$ cat src/rtl/axi_rd_pkg.sv
// Shared definitions for the AXI4-Lite sequential reader.
//   rd_state_e   : sequencer states
//   RESP_*       : AXI RRESP encodings
//   resp_is_err  : true for any response other than OKAY
package axi_rd_pkg;

  typedef enum logic [1:0] {
    ST_IDLE = 2'd0,
    ST_ADDR = 2'd1,
    ST_DATA = 2'd2,
    ST_DONE = 2'd3
  } rd_state_e;

  localparam logic [1:0] RESP_OKAY   = 2'b00;
  localparam logic [1:0] RESP_EXOKAY = 2'b01;
  localparam logic [1:0] RESP_SLVERR = 2'b10;
  localparam logic [1:0] RESP_DECERR = 2'b11;

  // EXOKAY is not expected on AXI4-Lite, so anything but OKAY is flagged
  function automatic logic resp_is_err(input logic [1:0] resp);
    return resp != RESP_OKAY;
  endfunction

endpackage

$ cat src/rtl/axi_rd_watchdog.sv
// Handshake watchdog for the sequential reader.
// Counts cycles while en is high; any handshake (clr) or en low restarts it.
// Ports:
//   clk, rst_n : clock, asynchronous active-low reset
//   en         : sequencer is waiting on the bus (ADDR or DATA)
//   clr        : an AR or R handshake completes this cycle
//   fire_c     : combinational, high in the LIMIT-th consecutive waiting cycle
module axi_rd_watchdog #(
  parameter int unsigned LIMIT = 256
) (
  input  logic clk,
  input  logic rst_n,
  input  logic en,
  input  logic clr,
  output logic fire_c
);

  localparam int unsigned CW = (LIMIT < 2) ? 1 : $clog2(LIMIT);

  logic [CW-1:0] cnt;

  // cycles already spent waiting, saturating at LIMIT-1
  always_ff @(posedge clk or negedge rst_n) begin
    if (!rst_n) begin
      cnt <= '0;
    end else if (!en || clr) begin
      cnt <= '0;
    end else if (cnt != CW'(LIMIT - 1)) begin
      cnt <= cnt + CW'(1);
    end
  end

  assign fire_c = en && !clr && (cnt == CW'(LIMIT - 1));

endmodule

$ cat src/rtl/axi_lite_seq_reader.sv
// AXI4-Lite master that issues count_i single reads at base, base+stride, ...
// with at most one read outstanding, and streams every beat out on rd_*.
// Optional feature: define AXI_RD_TIMEOUT_EN to add a handshake watchdog
// (axi_rd_watchdog); otherwise timeout_o is tied low and the reader waits
// forever.
// Ports:
//   ACLK, ARESETN             : clock, asynchronous active-low reset
//   start_i, abort_i          : launch / stop at the next beat boundary
//   base_addr_i, stride_i,
//   count_i                   : sequence setup, latched on accepted start
//   busy_o, done_o            : sequence active / one-cycle completion pulse
//   err_o, timeout_o,
//   aborted_o                 : sticky status, cleared by the next start
//   rd_valid_o, rd_data_o,
//   rd_resp_o, rd_index_o     : per-beat result stream
//   M_AXI_AR*, M_AXI_R*       : AXI4-Lite read channels
module axi_lite_seq_reader
  import axi_rd_pkg::*;
#(
  parameter int unsigned ADDR_W      = 32,
  parameter int unsigned DATA_W      = 32,
  parameter int unsigned CNT_W       = 16,
  parameter int unsigned TIMEOUT_CYC = 256
) (
  input  logic              ACLK,
  input  logic              ARESETN,
  input  logic              start_i,
  input  logic              abort_i,
  input  logic [ADDR_W-1:0] base_addr_i,
  input  logic [ADDR_W-1:0] stride_i,
  input  logic [CNT_W-1:0]  count_i,
  output logic              busy_o,
  output logic              done_o,
  output logic              err_o,
  output logic              timeout_o,
  output logic              aborted_o,
  output logic              rd_valid_o,
  output logic [DATA_W-1:0] rd_data_o,
  output logic [1:0]        rd_resp_o,
  output logic [CNT_W-1:0]  rd_index_o,
  output logic [ADDR_W-1:0] M_AXI_ARADDR,
  output logic              M_AXI_ARVALID,
  input  logic              M_AXI_ARREADY,
  input  logic [DATA_W-1:0] M_AXI_RDATA,
  input  logic [1:0]        M_AXI_RRESP,
  input  logic              M_AXI_RVALID,
  output logic              M_AXI_RREADY
);

  rd_state_e         state;
  logic [ADDR_W-1:0] addr_q;
  logic [ADDR_W-1:0] stride_q;
  logic [CNT_W-1:0]  count_q;
  logic [CNT_W-1:0]  index_q;
  logic              abort_pend;
  logic              arvalid_q;
  logic              rready_q;
  logic              busy_q;
  logic              done_q;
  logic              err_q;
  logic              aborted_q;
  logic              rd_valid_q;
  logic [DATA_W-1:0] rd_data_q;
  logic [1:0]        rd_resp_q;
  logic [CNT_W-1:0]  rd_index_q;

  logic              last_beat_c;
  logic              abort_now_c;
  logic              wd_fire_c;

  assign last_beat_c = (index_q == count_q - CNT_W'(1));
  // an abort arriving in the completing cycle still counts for this beat
  assign abort_now_c = abort_pend || abort_i;

`ifdef AXI_RD_TIMEOUT_EN
  logic timeout_q;
  logic wd_en_c;
  logic wd_clr_c;

  assign wd_en_c  = (state == ST_ADDR) || (state == ST_DATA);
  assign wd_clr_c = ((state == ST_ADDR) && M_AXI_ARREADY) ||
                    ((state == ST_DATA) && M_AXI_RVALID);

  axi_rd_watchdog #(
    .LIMIT (TIMEOUT_CYC)
  ) u_watchdog (
    .clk    (ACLK),
    .rst_n  (ARESETN),
    .en     (wd_en_c),
    .clr    (wd_clr_c),
    .fire_c (wd_fire_c)
  );

  assign timeout_o = timeout_q;
`else
  logic unused_timeout_cfg;

  assign unused_timeout_cfg = ^32'(TIMEOUT_CYC);
  assign wd_fire_c          = 1'b0;
  assign timeout_o          = 1'b0;
`endif

  // Sequencer: ARVALID/RREADY are state-aligned registers, so ARADDR (addr_q)
  // cannot move while ARVALID is up.
  always_ff @(posedge ACLK or negedge ARESETN) begin
    if (!ARESETN) begin
      state      <= ST_IDLE;
      addr_q     <= '0;
      stride_q   <= '0;
      count_q    <= '0;
      index_q    <= '0;
      abort_pend <= 1'b0;
      arvalid_q  <= 1'b0;
      rready_q   <= 1'b0;
      busy_q     <= 1'b0;
      done_q     <= 1'b0;
      err_q      <= 1'b0;
      aborted_q  <= 1'b0;
      rd_valid_q <= 1'b0;
      rd_data_q  <= '0;
      rd_resp_q  <= '0;
      rd_index_q <= '0;
`ifdef AXI_RD_TIMEOUT_EN
      timeout_q  <= 1'b0;
`endif
    end else begin
      rd_valid_q <= 1'b0;
      done_q     <= 1'b0;

      case (state)
        ST_IDLE: begin
          if (start_i) begin
            addr_q     <= base_addr_i;
            stride_q   <= stride_i;
            count_q    <= count_i;
            index_q    <= '0;
            abort_pend <= 1'b0;
            err_q      <= 1'b0;
            aborted_q  <= 1'b0;
`ifdef AXI_RD_TIMEOUT_EN
            timeout_q  <= 1'b0;
`endif
            busy_q     <= 1'b1;
            if (count_i == '0) begin
              state  <= ST_DONE;
              done_q <= 1'b1;
            end else begin
              state     <= ST_ADDR;
              arvalid_q <= 1'b1;
            end
          end
        end

        ST_ADDR: begin
          if (abort_i) begin
            abort_pend <= 1'b1;
          end
          if (wd_fire_c) begin
            arvalid_q <= 1'b0;
`ifdef AXI_RD_TIMEOUT_EN
            timeout_q <= 1'b1;
`endif
            state     <= ST_DONE;
            done_q    <= 1'b1;
          end else if (M_AXI_ARREADY) begin
            arvalid_q <= 1'b0;
            rready_q  <= 1'b1;
            state     <= ST_DATA;
          end
        end

        ST_DATA: begin
          if (wd_fire_c) begin
            rready_q  <= 1'b0;
`ifdef AXI_RD_TIMEOUT_EN
            timeout_q <= 1'b1;
`endif
            state     <= ST_DONE;
            done_q    <= 1'b1;
          end else if (M_AXI_RVALID) begin
            rd_valid_q <= 1'b1;
            rd_data_q  <= M_AXI_RDATA;
            rd_resp_q  <= M_AXI_RRESP;
            rd_index_q <= index_q;
            if (resp_is_err(M_AXI_RRESP)) begin
              err_q <= 1'b1;
            end
            addr_q   <= addr_q + stride_q;
            index_q  <= index_q + CNT_W'(1);
            rready_q <= 1'b0;
            if (last_beat_c || abort_now_c) begin
              state  <= ST_DONE;
              done_q <= 1'b1;
              if (abort_now_c) begin
                aborted_q <= 1'b1;
              end
            end else begin
              state     <= ST_ADDR;
              arvalid_q <= 1'b1;
            end
          end else if (abort_i) begin
            abort_pend <= 1'b1;
          end
        end

        ST_DONE: begin
          busy_q     <= 1'b0;
          abort_pend <= 1'b0;
          state      <= ST_IDLE;
        end

        default: begin
          state <= ST_IDLE;
        end
      endcase
    end
  end

  assign busy_o        = busy_q;
  assign done_o        = done_q;
  assign err_o         = err_q;
  assign aborted_o     = aborted_q;
  assign rd_valid_o    = rd_valid_q;
  assign rd_data_o     = rd_data_q;
  assign rd_resp_o     = rd_resp_q;
  assign rd_index_o    = rd_index_q;
  assign M_AXI_ARADDR  = addr_q;
  assign M_AXI_ARVALID = arvalid_q;
  assign M_AXI_RREADY  = rready_q;

endmodule

$ cat config.mk
export PLATFORM = asap7
export DESIGN_NAME = axi_lite_seq_reader
export DESIGN_NICKNAME = d
export VERILOG_FILES = /design/src/rtl/axi_rd_pkg.sv /design/src/rtl/axi_rd_watchdog.sv /design/src/rtl/axi_lite_seq_reader.sv
export SDC_FILE = /design/constraint.sdc
export NUM_CORES = 1
export LEC_CHECK = 0
export BUFFER_PORTS_ARGS = -buffer_cell BUFx4_ASAP7_75t_R
export CORE_MARGIN = 2.5
export CORE_UTILIZATION = 50
export CORNER = TC
export CTS_CLUSTER_DIAMETER = 8
export DETAILED_ROUTE_END_ITERATION = 8
export PLACE_DENSITY = 0.74
export SYNTH_ARGS = -nofsm -noshare
export SYNTH_HDL_FRONTEND = slang
export SYNTH_SLANG_ARGS = --single-unit
$ cat constraint.sdc
# times in ps, capacitances in fF
create_clock -name ACLK -period 510 [get_ports ACLK]
set_input_delay 51 -clock ACLK [delete_from_list [all_inputs] [get_ports ACLK]]
set_output_delay 51 -clock ACLK [all_outputs]
set_load 3 [all_outputs]
* Word-level counts from Yosys, hierarchy flattened *
Cells that the tools add are included.
W data, S select, Z words.

storage, ports and cells
  flip-flop bits (word level) = 156
  bits in latches = 0
  bits in writable memories = 0
  ROM bits = 0
  output and inout port bits = 90
  memories kept = 0

cells by class
  add/subtract/negate cells = 3
  multiply operators = 0
  divide/modulo/power cells = 0
  magnitude comparators = 0
  equal/unequal tests = 13
  shift-type cells = 0
  mux-type cells = 41
  bitwise gates (word level) = 0
  reduce and logical (&&, ||, !) cells = 19

operator list
  operator                 number
  $mux W32                 2
  $pmux W32 S2             1
  $add A32 B32 Y32         1
  $mux W16                 2
  $pmux W16 S2             1
  $mux W1                  22
  $ne A2 B2 Y1 const B     9
  $add A16 B1 Y16 const B  1
  $eq A16 B16 Y1           1
  $logic_not A16 Y1        1
  $sub A16 B1 Y16 const B  1
  $mux W2                  5
  $pmux W1 S2              5
  $reduce_and A3 Y1        3
  $pmux W2 S4              1
  $reduce_and A2 Y1        4
  $reduce_bool A2 Y1       4
  $reduce_and A6 Y1        1
  $reduce_and A5 Y1        1
  $eq A2 B2 Y1 const B     2
  $pmux W1 S4              1
  $reduce_and A4 Y1        1
  $pmux W1 S3              1
  $reduce_bool A3 Y1       1
  other kinds (3)          4

* Logic depth before layout (Yosys ltp) *
Gate-level depths: netlist (run 1).

  word-level depth = 6
  gate-level depth with buffers = 11

* Worst setup path before layout (run 1) *
Ideal clock, no wire load.

  path type = reg-to-reg
  from = reg state[1]
  to = reg index_q[15]
  library setup time = 18.8 ps
  arrival = 428.2 ps
  required time = 491.2 ps
  path slack = 63.1 ps
  stages on the path, launching flop included = 10
  path buffers = 1
  path through = DFFASRHQNx1 > BUFx3 > OA31x2 > OR5x1 > OR5x1 > OR5x1 > OR3x1 > OR2x2 > XOR2x2 > AND2x2

between the ends
  cells in the longest elaborated chain, start to end = 3

ends and longest elaborated chain
  element                                                              line                        RTL
  start: declaration                                                   axi_lite_seq_reader.sv:50   rd_state_e state;
  start signal: assignment                                             axi_lite_seq_reader.sv:107  state <= ST_IDLE;
  start signal: assignment                                             axi_lite_seq_reader.sv:145  state <= ST_DONE;
  start signal: assignment                                             axi_lite_seq_reader.sv:148  state <= ST_ADDR;
  $eq A2 B2 Y1 or $logic_not A2 Y1 (tied branches)                     axi_lite_seq_reader.sv:130  case (state)
  $ne A2 B2 Y1 (no source line) or $reduce_bool A2 Y1 (tied branches)  --
  $reduce_and A3 Y1 (no source line)                                   --
  end signal: assignment                                               axi_lite_seq_reader.sv:189  index_q <= index_q + CNT_W'(1);
  end: declaration                                                     axi_lite_seq_reader.sv:54   logic [CNT_W-1:0] index_q;

Several ways; a longest one is shown, not always the timed one.
A chain may end at the register's enable or synchronous reset.

* Final worst setup path (run 1) *
Same ends and word-level chain as after synthesis.

==> out/metrics.csv, run 1 <==
metric,value,unit
Initial Utilization,51.5,%
Worst Setup End Kind,flop,
Longest Clk Path Bufs,2,
via count,11100,
DRC viols,0,
CP arrival,538,ps
port bufs,208,
total negative slack,0,ps
crit-path max FO,10,
max_cap viols,0,
FILL cells,1510,
crit path time final,472,ps
share of cells above drive strength 1,38.2,%
largest net degree at the start of global routing,113,
"Distinct cells, synth",41,
fraction of the mapped netlist area in adder cells,1.83,%
total track usage,8.64,%
drt pass-1 iters,4,
Mapped Area,148,um2
post-synth top area share,40.1,%
Sink Count,156,
Post-Place Cells,1490,
ant diodes,0,
max-slew violation count,0,
Cell Rows,62,
first-pass GRT wire length,5420,um
commonest cells in the netlist,"DFFASRHQNx1 (156), AO21x1 (136), INVx1 (127)",
M3 wire length,1740,um
worst-margin pin slew,255,ps
"flops & latches, synth",156,
M4 WL,377,um
largest cells by area after synthesis,"DFFASRHQNx1 (40%), AO21x1 (8.1%), XOR2x2 (5.3%)",
H-tree depth,4,
post-synth top area cell,DFFASRHQNx1,
later-pin clock latency in the skew report,87,ps
slowest cell on the critical path,DFFASRHQNx1,
die height,22.2,um
routability cong.,0.555,
synth-to-layout area growth,25.0,%
clock buffer count from CTS,17,
PwrDens,14900,nW/um2
die area,492,um2
Async SR Flop Fraction,100,%
"Hold Vio Cnt, Final",0,
Achievable Freq,2120,MHz
Syn. warnings,1,
main combinational cell family by area after synthesis,compound AO/OA/AOI/OAI gates,
DRT iter0 DRCs,282,
Simple-Gate Fraction of Synth Area,18.9,%
WL M2,1260,um
postcts setup bufs,0,
number of global-route vias before repair,9973,
sequential share of the synthesized area,40.1,%
worst-path cell chain,"BUFx3, OA31x2, OR5x1, OR5x1, OR5x1, OR3x1, OR2x2, XOR2x2, AND2x2",
leakage power,0.134,uW
die width,22.2,um
Boundary Pins,210,
total global routing overflow,0,
Most Frequent Cell on Critical Path,OR5x1,
Critical Setup Path Class,flop to flop,
Worst-path clk slew,19,ps
outcome,"complete, no violations",
CTS tree,built,
Routed Antenna Nets,0,
fin nets,1557,
Clock Skews,8.46,ps
DP HPWL,2720,um
max incr delay on CP,74,ps
drt total wl,3600,um
most common cell in the netlist,DFFASRHQNx1,
via/cell ratio,7.05,
Max VDD drop,5.42,mV
CP startpoint kind,flop,
"Top FF cell, synth",DFFASRHQNx1,
Core ar.,287,um2
final setup fails,0,
compound-cell area share of the yosys netlist,22.3,%
syn avg cell area,0.138,um2
clock root cell,BUFx4,
post-route insts no fill,1573,
xor and xnor area share after synthesis,9.35,%
relative slew slack,20.2,%
period utilization,92.6,%
# resized after CTS,0,
Critical Path RT,576,ps
Routed wire per std cell,2.29,um
RSZ-0062 raised after global routing,false,
cells after synthesis,1067,
HP Class,primary input to flop,
-- cells in the final DEF (no fill, tap or decap), types with 3 or more instances in the layout --
cell type    instances
TIEHIx1            156
AOI21x1              9
AO221x1              5
OA31x2               4
NAND2x1             56
INVx3                4
OA211x2             15
AND2x2              78
NOR2x1              52
XOR2x2              49
XNOR2x2             37
AND5x1               7
BUFx2               51
OR5x1                8
NAND3x1              6
BUFx3                9
BUFx4              209
OAI22x1              8
NOR3x1               3
AO32x1              34
DFFASRHQNx1        156
AO21x1             136
AOI22x1              3
BUFx10              19
MAJx2               19
INVx1              126
OR4x1                7
OR3x1               17
OR2x2               11
AND3x1              28
AOI211x1            12
OAI21x1             37
OA21x2              32
AND4x1              24
-- area by class of cell --
cell class                      count  area, um2  area share (%)
Multi-Input combinational cell    707       77.3            41.9
Sequential cell                   156       59.1            32.1
Timing Repair Buffer              270       26.4            14.3
Tie cell                          157       6.87            3.72
Inverter                          127       5.58            3.03
Clock buffer                       22       4.20            2.28
Tap cell                          124       3.62            1.96
Clock inverter                     10       1.36           0.735
-- where the power goes --
part / total, uW / switching (uW) / internal [uW]
Sequential: 786 / 209 / 577
Combinational: 1630 / 779 / 850
Clock: 330 / 151 / 179
-- logic make-up after synthesis --
family | Yosys count
adders and majority gates | 20
DFF | 156
other | 2
and+or+nand+nor | 298
buffers and inverters | 202
xor gates and xnor gates | 86
AOI/OAI and AO/OA | 303
-- sequential cells by signal, summed over array words and instances, names as in the netlist --
signal         cells
M_AXI_ARADDR      32
M_AXI_ARVALID      1
M_AXI_RREADY       1
abort_pend         1
aborted_o          1
busy_o             1
count_q           16
done_o             1
err_o              1
index_q           16
rd_data_o         32
rd_index_o        16
rd_resp_o          2
rd_valid_o         1
state              2
stride_q          32
-- metal layers --
metal	vias to the layer above	GRT usage [%]	part of all wire, %
M1	4201	-	-
M2	6074	18.1	35
M3	669	17.6	48
M4	147	3.16	10
M5	2	3.36	6.0
M6	0	0	0
M7	-	0	0
-- stage by stage --
| step | instance area [um2] | util (%) | hold slack (ps) | power (uW) | setup WS (ps) |
|---|---|---|---|---|---|
| after detailed placement | 175 | 61.0 | 69.5 | 2410 | 48.0 |
| final | 184 | 64.4 | 4.07 | 2750 | 37.9 |
| after global routing | 184 | 64.4 | 0.0769 | 2850 | 31.4 |
| after floorplan | 154 | - | 29.8 | 2100 | 63.1 |
| after CTS | 183 | 64.0 | 3.65 | 2750 | 42.0 |
| after global placement | 175 | 61.0 | 69.5 | 2400 | 52.1 |
-- path summary, 6_finish.rpt --
path                                  end  slack (ps)     startpoint  cells past startpoint
min                          stride_q[22]           4   stride_i[22]                      3
max                           index_q[15]          38       state[1]                      9
max in group asynchronous    stride_q[12]         351        ARESETN                      4
min in group asynchronous  rd_index_o[10]           9        ARESETN                      3
min reg2reg                 rd_data_o[27]          69  rd_data_o[27]                      2
max reg2reg                   index_q[15]          38       state[1]                      9
-- critical path: cells and delay by family (launching register included) --
kind | cells | cell delay, ps
XOR/XNOR | 1 | 33
AO/OA/AOI/OAI | 1 | 28
AND/OR/NAND/NOR | 6 | 276
flip-flops | 1 | 74
buffers and inverters | 1 | 37
-- what timing repair did --
action | 4_1_cts | 5_1_grt
hold buffers | 42 | 8
endpoints found under the setup margin | 0 | 0
hold endpoints to repair | 49 | 10
No activity file was read; power rests on OpenSTA's default activity.
==> inputs of run 2 (changes only) <==
CORE_MARGIN = 1   (was 2.5)
CTS_CLUSTER_SIZE = 40   (was unset)
==> run 2 against run 1 <==
  * Sequential power about the same
  * Combinational power about the same
  * Sequential cell count unchanged
  * Clock skew decreased by 1.6 ps
  * Non-clock buffer count decreased by 6
  * Global-route usage increased by 2.0 points
  * Fmax decreased by 0.29%
  * Core utilization decreased by 1.5 points
  * Die area decreased by 25%
  * Via count decreased by 0.21%
==> out/metrics.csv, run 2 (synthesis results as in run 1) <==
metric,value,unit,change
final setup fails,0,,unchanged
worst-path cell chain,"INVx1, OA31x2, OR5x1, OR5x1, OR5x1, OR3x1, OR2x2, XOR2x2, AND2x2",,
Flop pwr share,29.1,%,+0.5 points
routability cong.,0.567,,+2.1%
via/cell ratio,7.06,,+0.11%
FILL cells,1541,,+2.1%
relative slew slack,46.0,%,+26 points
Internal,1580,uW,-1.4%
# resized after CTS,0,,unchanged
worst reg2reg endpoint,index_q[15],,
R2R Setup Slk,37,ps,about the same
DRT iter0 DRCs,360,,+28%
H-tree depth,4,,unchanged
Routed Antenna Nets,0,,unchanged
RSZ-0062 raised after global routing,false,,
Initial Utilization,50.7,%,-0.82 points
Max VDD drop,5.49,mV,+1.3%
Longest Clk Path Bufs,2,,unchanged
Boundary Pins,210,,unchanged
largest net degree at the start of global routing,81,,-28%
crit-path max FO,6,,-4
period utilization,92.8,%,+0.27 points
Sink Count,156,,unchanged
die width,19.2,um,-14%
Cell Rows,63,,+1.6%
Clock Skews,6.81,ps,-1.65 ps
clock power share,11.4,%,-0.6 points
reg2reg path depth,9,,unchanged
HP Class,primary input to asynchronous set/reset pin,,
leakage power,0.133,uW,-1.3%
DRC viols,0,,unchanged
Switch Pwr,1120,uW,-1.3%
drt pass-1 iters,3,,-1
Critical Setup Path Class,flop to flop,,
max incr delay on CP,83,ps,+8 ps
max_cap viols,0,,unchanged
outcome,"complete, no violations",,
reg2reg start,state[0],,
Core ar.,291,um2,+1.6%
fin nets,1551,,-0.39%
total global routing overflow,0,,unchanged
Critical Path RT,576,ps,about the same
Sw Share,41.5,%,about the same
Comb pwr share,59.5,%,+0.2 points
synth-to-layout area growth,24.0,%,
drt total wl,3180,um,-11%
Worst-path clk slew,17,ps,-3 ps
total track usage,10.7,%,+2.0 points
"Hold Vio Cnt, Final",0,,unchanged
first-pass GRT wire length,5090,um,-6.2%
Worst Setup End Kind,flop,,
share of cells above drive strength 1,37.9,%,-0.30 points
"leading cell type in the layout, fill and taps excluded",BUFx4,,
number of global-route vias before repair,10300,,+3.0%
later-pin clock latency in the skew report,87,ps,about the same
CTS tree,built,,
post-route insts no fill,1568,,-0.32%
Post-Place Cells,1493,,+0.20%
Achievable Freq,2110,MHz,-0.29%
most frequent cells in the layout,"BUFx4 (209), DFFASRHQNx1 (156), TIEHIx1 (156)",,
CP startpoint kind,flop,,
clock buffer count from CTS,17,,unchanged
clock root cell,BUFx4,,
slowest cell on the critical path,DFFASRHQNx1,,
PwrDens,14800,nW/um2,-0.54%
ant diodes,0,,unchanged
Most Frequent Cell on Critical Path,OR5x1,,
die area,368,um2,-25%
total negative slack,0,ps,unchanged
CP arrival,540,ps,+2 ps
postcts setup bufs,0,,unchanged
DP HPWL,2340,um,-14%
port bufs,208,,unchanged
crit path time final,473,ps,+1.35 ps
Routed wire per std cell,2.03,um,-11%
die height,19.2,um,-14%
via count,11100,,-0.21%
worst-margin pin slew,173,ps,-82.6 ps
max-slew violation count,0,,unchanged
run 2: critical path, delay by kind of cell, from the launching register on:
family                    cells  cell delay (ps)
and+or+nand+nor               6              277
buffers and inverters         1               30
xor gates and xnor gates      1               33
AOI/OAI and AO/OA             1               31
DFF                           1               83
run 2: how the worst max path moves through the flow:
stage / cells past startpoint / end / start / slack (ps)
after global placement: 9 / index_q[15] / state[0] / 48
after detailed placement: 9 / index_q[15] / state[0] / 43
after CTS: 9 / index_q[15] / state[0] / 34
after floorplan: 9 / index_q[15] / state[1] / 63
final: 9 / index_q[15] / state[0] / 37
after global routing: 9 / index_q[15] / state[0] / 25
run 2: timing repair:
action,CTS,global route
endpoints found under the setup margin,0,0
endpoints found under the hold margin,78,1
hold buffers,43,1
run 2: layout make-up:
| cell class | instances | area (um2) | area share, % |
|---|---|---|---|
| Clock inverter | 9 | 0.773 | 0.422 |
| Tap cell | 126 | 3.67 | 2.01 |
| Timing Repair Buffer | 264 | 25.7 | 14.1 |
| Sequential cell | 156 | 59.1 | 32.3 |
| Inverter | 127 | 5.58 | 3.05 |
| Multi-Input combinational cell | 707 | 77.3 | 42.2 |
| Clock buffer | 22 | 3.97 | 2.17 |
| Tie cell | 157 | 6.87 | 3.75 |
run 2: power by group through the flow:
stage               combinational (uW)  sequential, uW  clock (uW)
finish                            1610             789         308
CTS                               1610             789         311
global placement                  1590             793           0
detailed placement                1600             797           0
global route                      1680             804         323
floorplan                         1400             696           0
run 2: metrics by stage:
stage	cell area, um2	hold WS (ps)	setup slack, ps	total power, uW	util [%]
after floorplan	154	29.8	63.1	2100	-
after detailed placement	175	69.6	43.1	2400	60.1
after CTS	183	0.0892	33.7	2710	62.8
final	183	5.88	36.5	2710	62.8
after global placement	175	69.5	48.2	2380	60.1
after global routing	183	0.980	25.4	2810	62.8
run 2: layer usage:
metal  GRT usage [%]  wire [um]  vias up
M1                 -          -     4188
M2              24.6       1180     6115
M3              21.7       1550      646
M4              3.14        323      121
M5              2.77        127        0
M6                 0          0        0
M7                 0          0        -
==> inputs of run 3 (changes only) <==
CTS_BUF_LIST = BUFx2_ASAP7_75t_R   (was unset)
==> run 3 against run 2 <==
  * Global-route usage is 0.32 points higher
  * Sequential share of layout area fell by 1.0 points
  * Fmax decreased by 0.79%
  * First-iteration DRC count down 14%
  * Design area grew 3.3%
  * Die area unchanged
  * Wire length increased by 3.7%
  * Via count grew 4.9%
  * Clock power decreased by 41%
  * Combinational power barely moved
  * Hold slack improved by 9.2 ps
  * Critical path type unchanged
  * Critical endpoint unchanged
  * Largest cell class unchanged
  * Largest power group unchanged
==> out/metrics.csv, run 3 (synthesis results as in run 1) <==
metric,value,unit,change
die height,19.2,um,unchanged
routability cong.,0.567,,unchanged
total negative slack,0,ps,unchanged
M3 wire length,1650,um,+6.6%
worst reg2reg endpoint,index_q[15],,
Worst Setup SP,state[0],,
crit path time final,477,ps,+3.78 ps
M4 WL,333,um,+3.1%
max_cap viols,0,,unchanged
clock root cell,BUFx2,,
post-route total power,2600,uW,-4.2%
"leading cell type in the layout, fill and taps excluded",BUFx4,,
WL M2,1200,um,+1.5%
largest net degree at the start of global routing,81,,unchanged
most frequent cells in the layout,"BUFx4 (208), BUFx2 (180), DFFASRHQNx1 (156), TIEHIx1 (156), AO21x1 (136)",,
Critical Path RT,579,ps,+3 ps
Max VDD drop,5.33,mV,-2.9%
ant diodes,0,,unchanged
share of cells above drive strength 1,42.6,%,+4.6 points
die area,368,um2,unchanged
Worst Setup End Kind,flop,,
Longest Clk Path Bufs,2,,unchanged
Routed Antenna Nets,0,,unchanged
Core ar.,291,um2,unchanged
CP startpoint kind,flop,,
reg2reg path depth,9,,unchanged
drt total wl,3300,um,+3.7%
port bufs,208,,unchanged
synth-to-layout area growth,28.1,%,
total global routing overflow,0,,unchanged
via count,11600,,+4.9%
max-slew violation count,0,,unchanged
"Hold Vio Cnt, Final",0,,unchanged
Critical Setup Path Class,flop to flop,,
first-pass GRT wire length,5270,um,+3.6%
crit-path max FO,6,,unchanged
leakage power,0.136,uW,+2.7%
period utilization,93.6,%,+0.74 points
Worst setup endpoint,index_q[15],,
Boundary Pins,210,,unchanged
Routed wire per std cell,1.96,um,-3.5%
clock buffer count from CTS,17,,unchanged
fin nets,1667,,+7.5%
Clock Skews,8.64,ps,+1.82 ps
later-pin clock latency in the skew report,88,ps,about the same
top layer in use,M5,,
outcome,"complete, no violations",,
CTS tree,built,,
DRT iter0 DRCs,310,,-14%
DP HPWL,2340,um,unchanged
Cell Rows,63,,unchanged
PwrDens,13700,nW/um2,-7.2%
final setup fails,0,,unchanged
HP Class,primary input to flop,,
total track usage,11.0,%,+0.32 points
Initial Utilization,50.7,%,unchanged
reg2reg start,state[0],,
drt pass-1 iters,4,,+1
via/cell ratio,6.90,,-2.3%
die width,19.2,um,unchanged
H-tree depth,4,,unchanged
R2R Setup Slk,33,ps,-4 ps
Worst-path clk slew,43,ps,+27 ps
hold slack,15.1,ps,+9.20 ps
FILL cells,1488,,-3.4%
relative slew slack,41.3,%,-4.7 points
number of global-route vias before repair,10800,,+4.8%
Sink Count,156,,unchanged
DRC viols,0,,unchanged
CP arrival,547,ps,+7 ps
worst-margin pin slew,188,ps,+15.0 ps
Achievable Freq,2100,MHz,-0.79%
RSZ-0062 raised after global routing,false,,
run 3: changes by cell type in the layout (fill, tap and decap cells not counted):
cell    delta
INVx2      +2
BUFx8      -1
BUFx10    -17
BUFx2    +133
BUFx4      -1
run 3: report_power, final:
part	switching, uW	total (uW)	internal [uW]
Combinational	777	1630	854
Clock	132	181	48.8
Sequential	212	784	572
run 3: worst min path at each step:
| stage | start | end | slack (ps) | depth (start not counted) |
|---|---|---|---|---|
| after floorplan | ARESETN | M_AXI_ARADDR[0] | 30 | 0 |
| final | base_addr_i[7] | M_AXI_ARADDR[7] | 15 | 4 |
| after detailed placement | rd_data_o[4] | rd_data_o[4] | 70 | 2 |
| after global routing | stride_i[12] | stride_q[12] | 2 | 4 |
| after global placement | rd_data_o[26] | rd_data_o[26] | 69 | 2 |
| after CTS | count_i[14] | count_q[14] | 0.01 | 3 |
run 3: worst max-delay path, stage by stage (launching register included):
cell and delay [ps]:
DFFASRHQNx1 90, INVx1 30, OA31x2 31, OR5x1 66, OR5x1 59, OR5x1 63
OR3x1 41, OR2x2 29, XOR2x2 33, AND2x2 19
run 3: metal layers:
layer / global-route usage (%) / up-vias
M4: 3.00 / 117
M2: 25.0 / 6372
M6: 0 / 0
M3: 23.0 / 704
M1: - / 4420
M7: 0 / -
M5: 2.62 / 0
run 3: final cells by class:
cell class	count	area (um2)	area share (%)
inverters	127	5.58	2.95
repair buffers	380	34.2	18.1
tie cells	157	6.87	3.63
clock buffers	20	1.46	0.771
flip-flops and latches	156	59.1	31.3
well taps	126	3.67	1.94
clock inverters	11	0.889	0.470
multi-input cells	707	77.3	40.9
run 3: repair_timing:
item                                   in CTS  in global routing
setup buffers                               0                  0
endpoints found under the hold margin     155                 15
resized for setup                           0                  0
hold buffers                              145                 15
run 3: through the flow:
step / worst slack (ps) / instances / utilization [%] / instance area [um2]
after floorplan: 63.1 / 1222 / - / 154
after global placement: 48.2 / 1493 / 60.1 / 175
after detailed placement: 43.1 / 1493 / 60.1 / 175
final: 32.7 / 1684 / 64.9 / 189
after CTS: 30.8 / 1669 / 64.5 / 188
after global routing: 21.9 / 1684 / 64.9 / 189
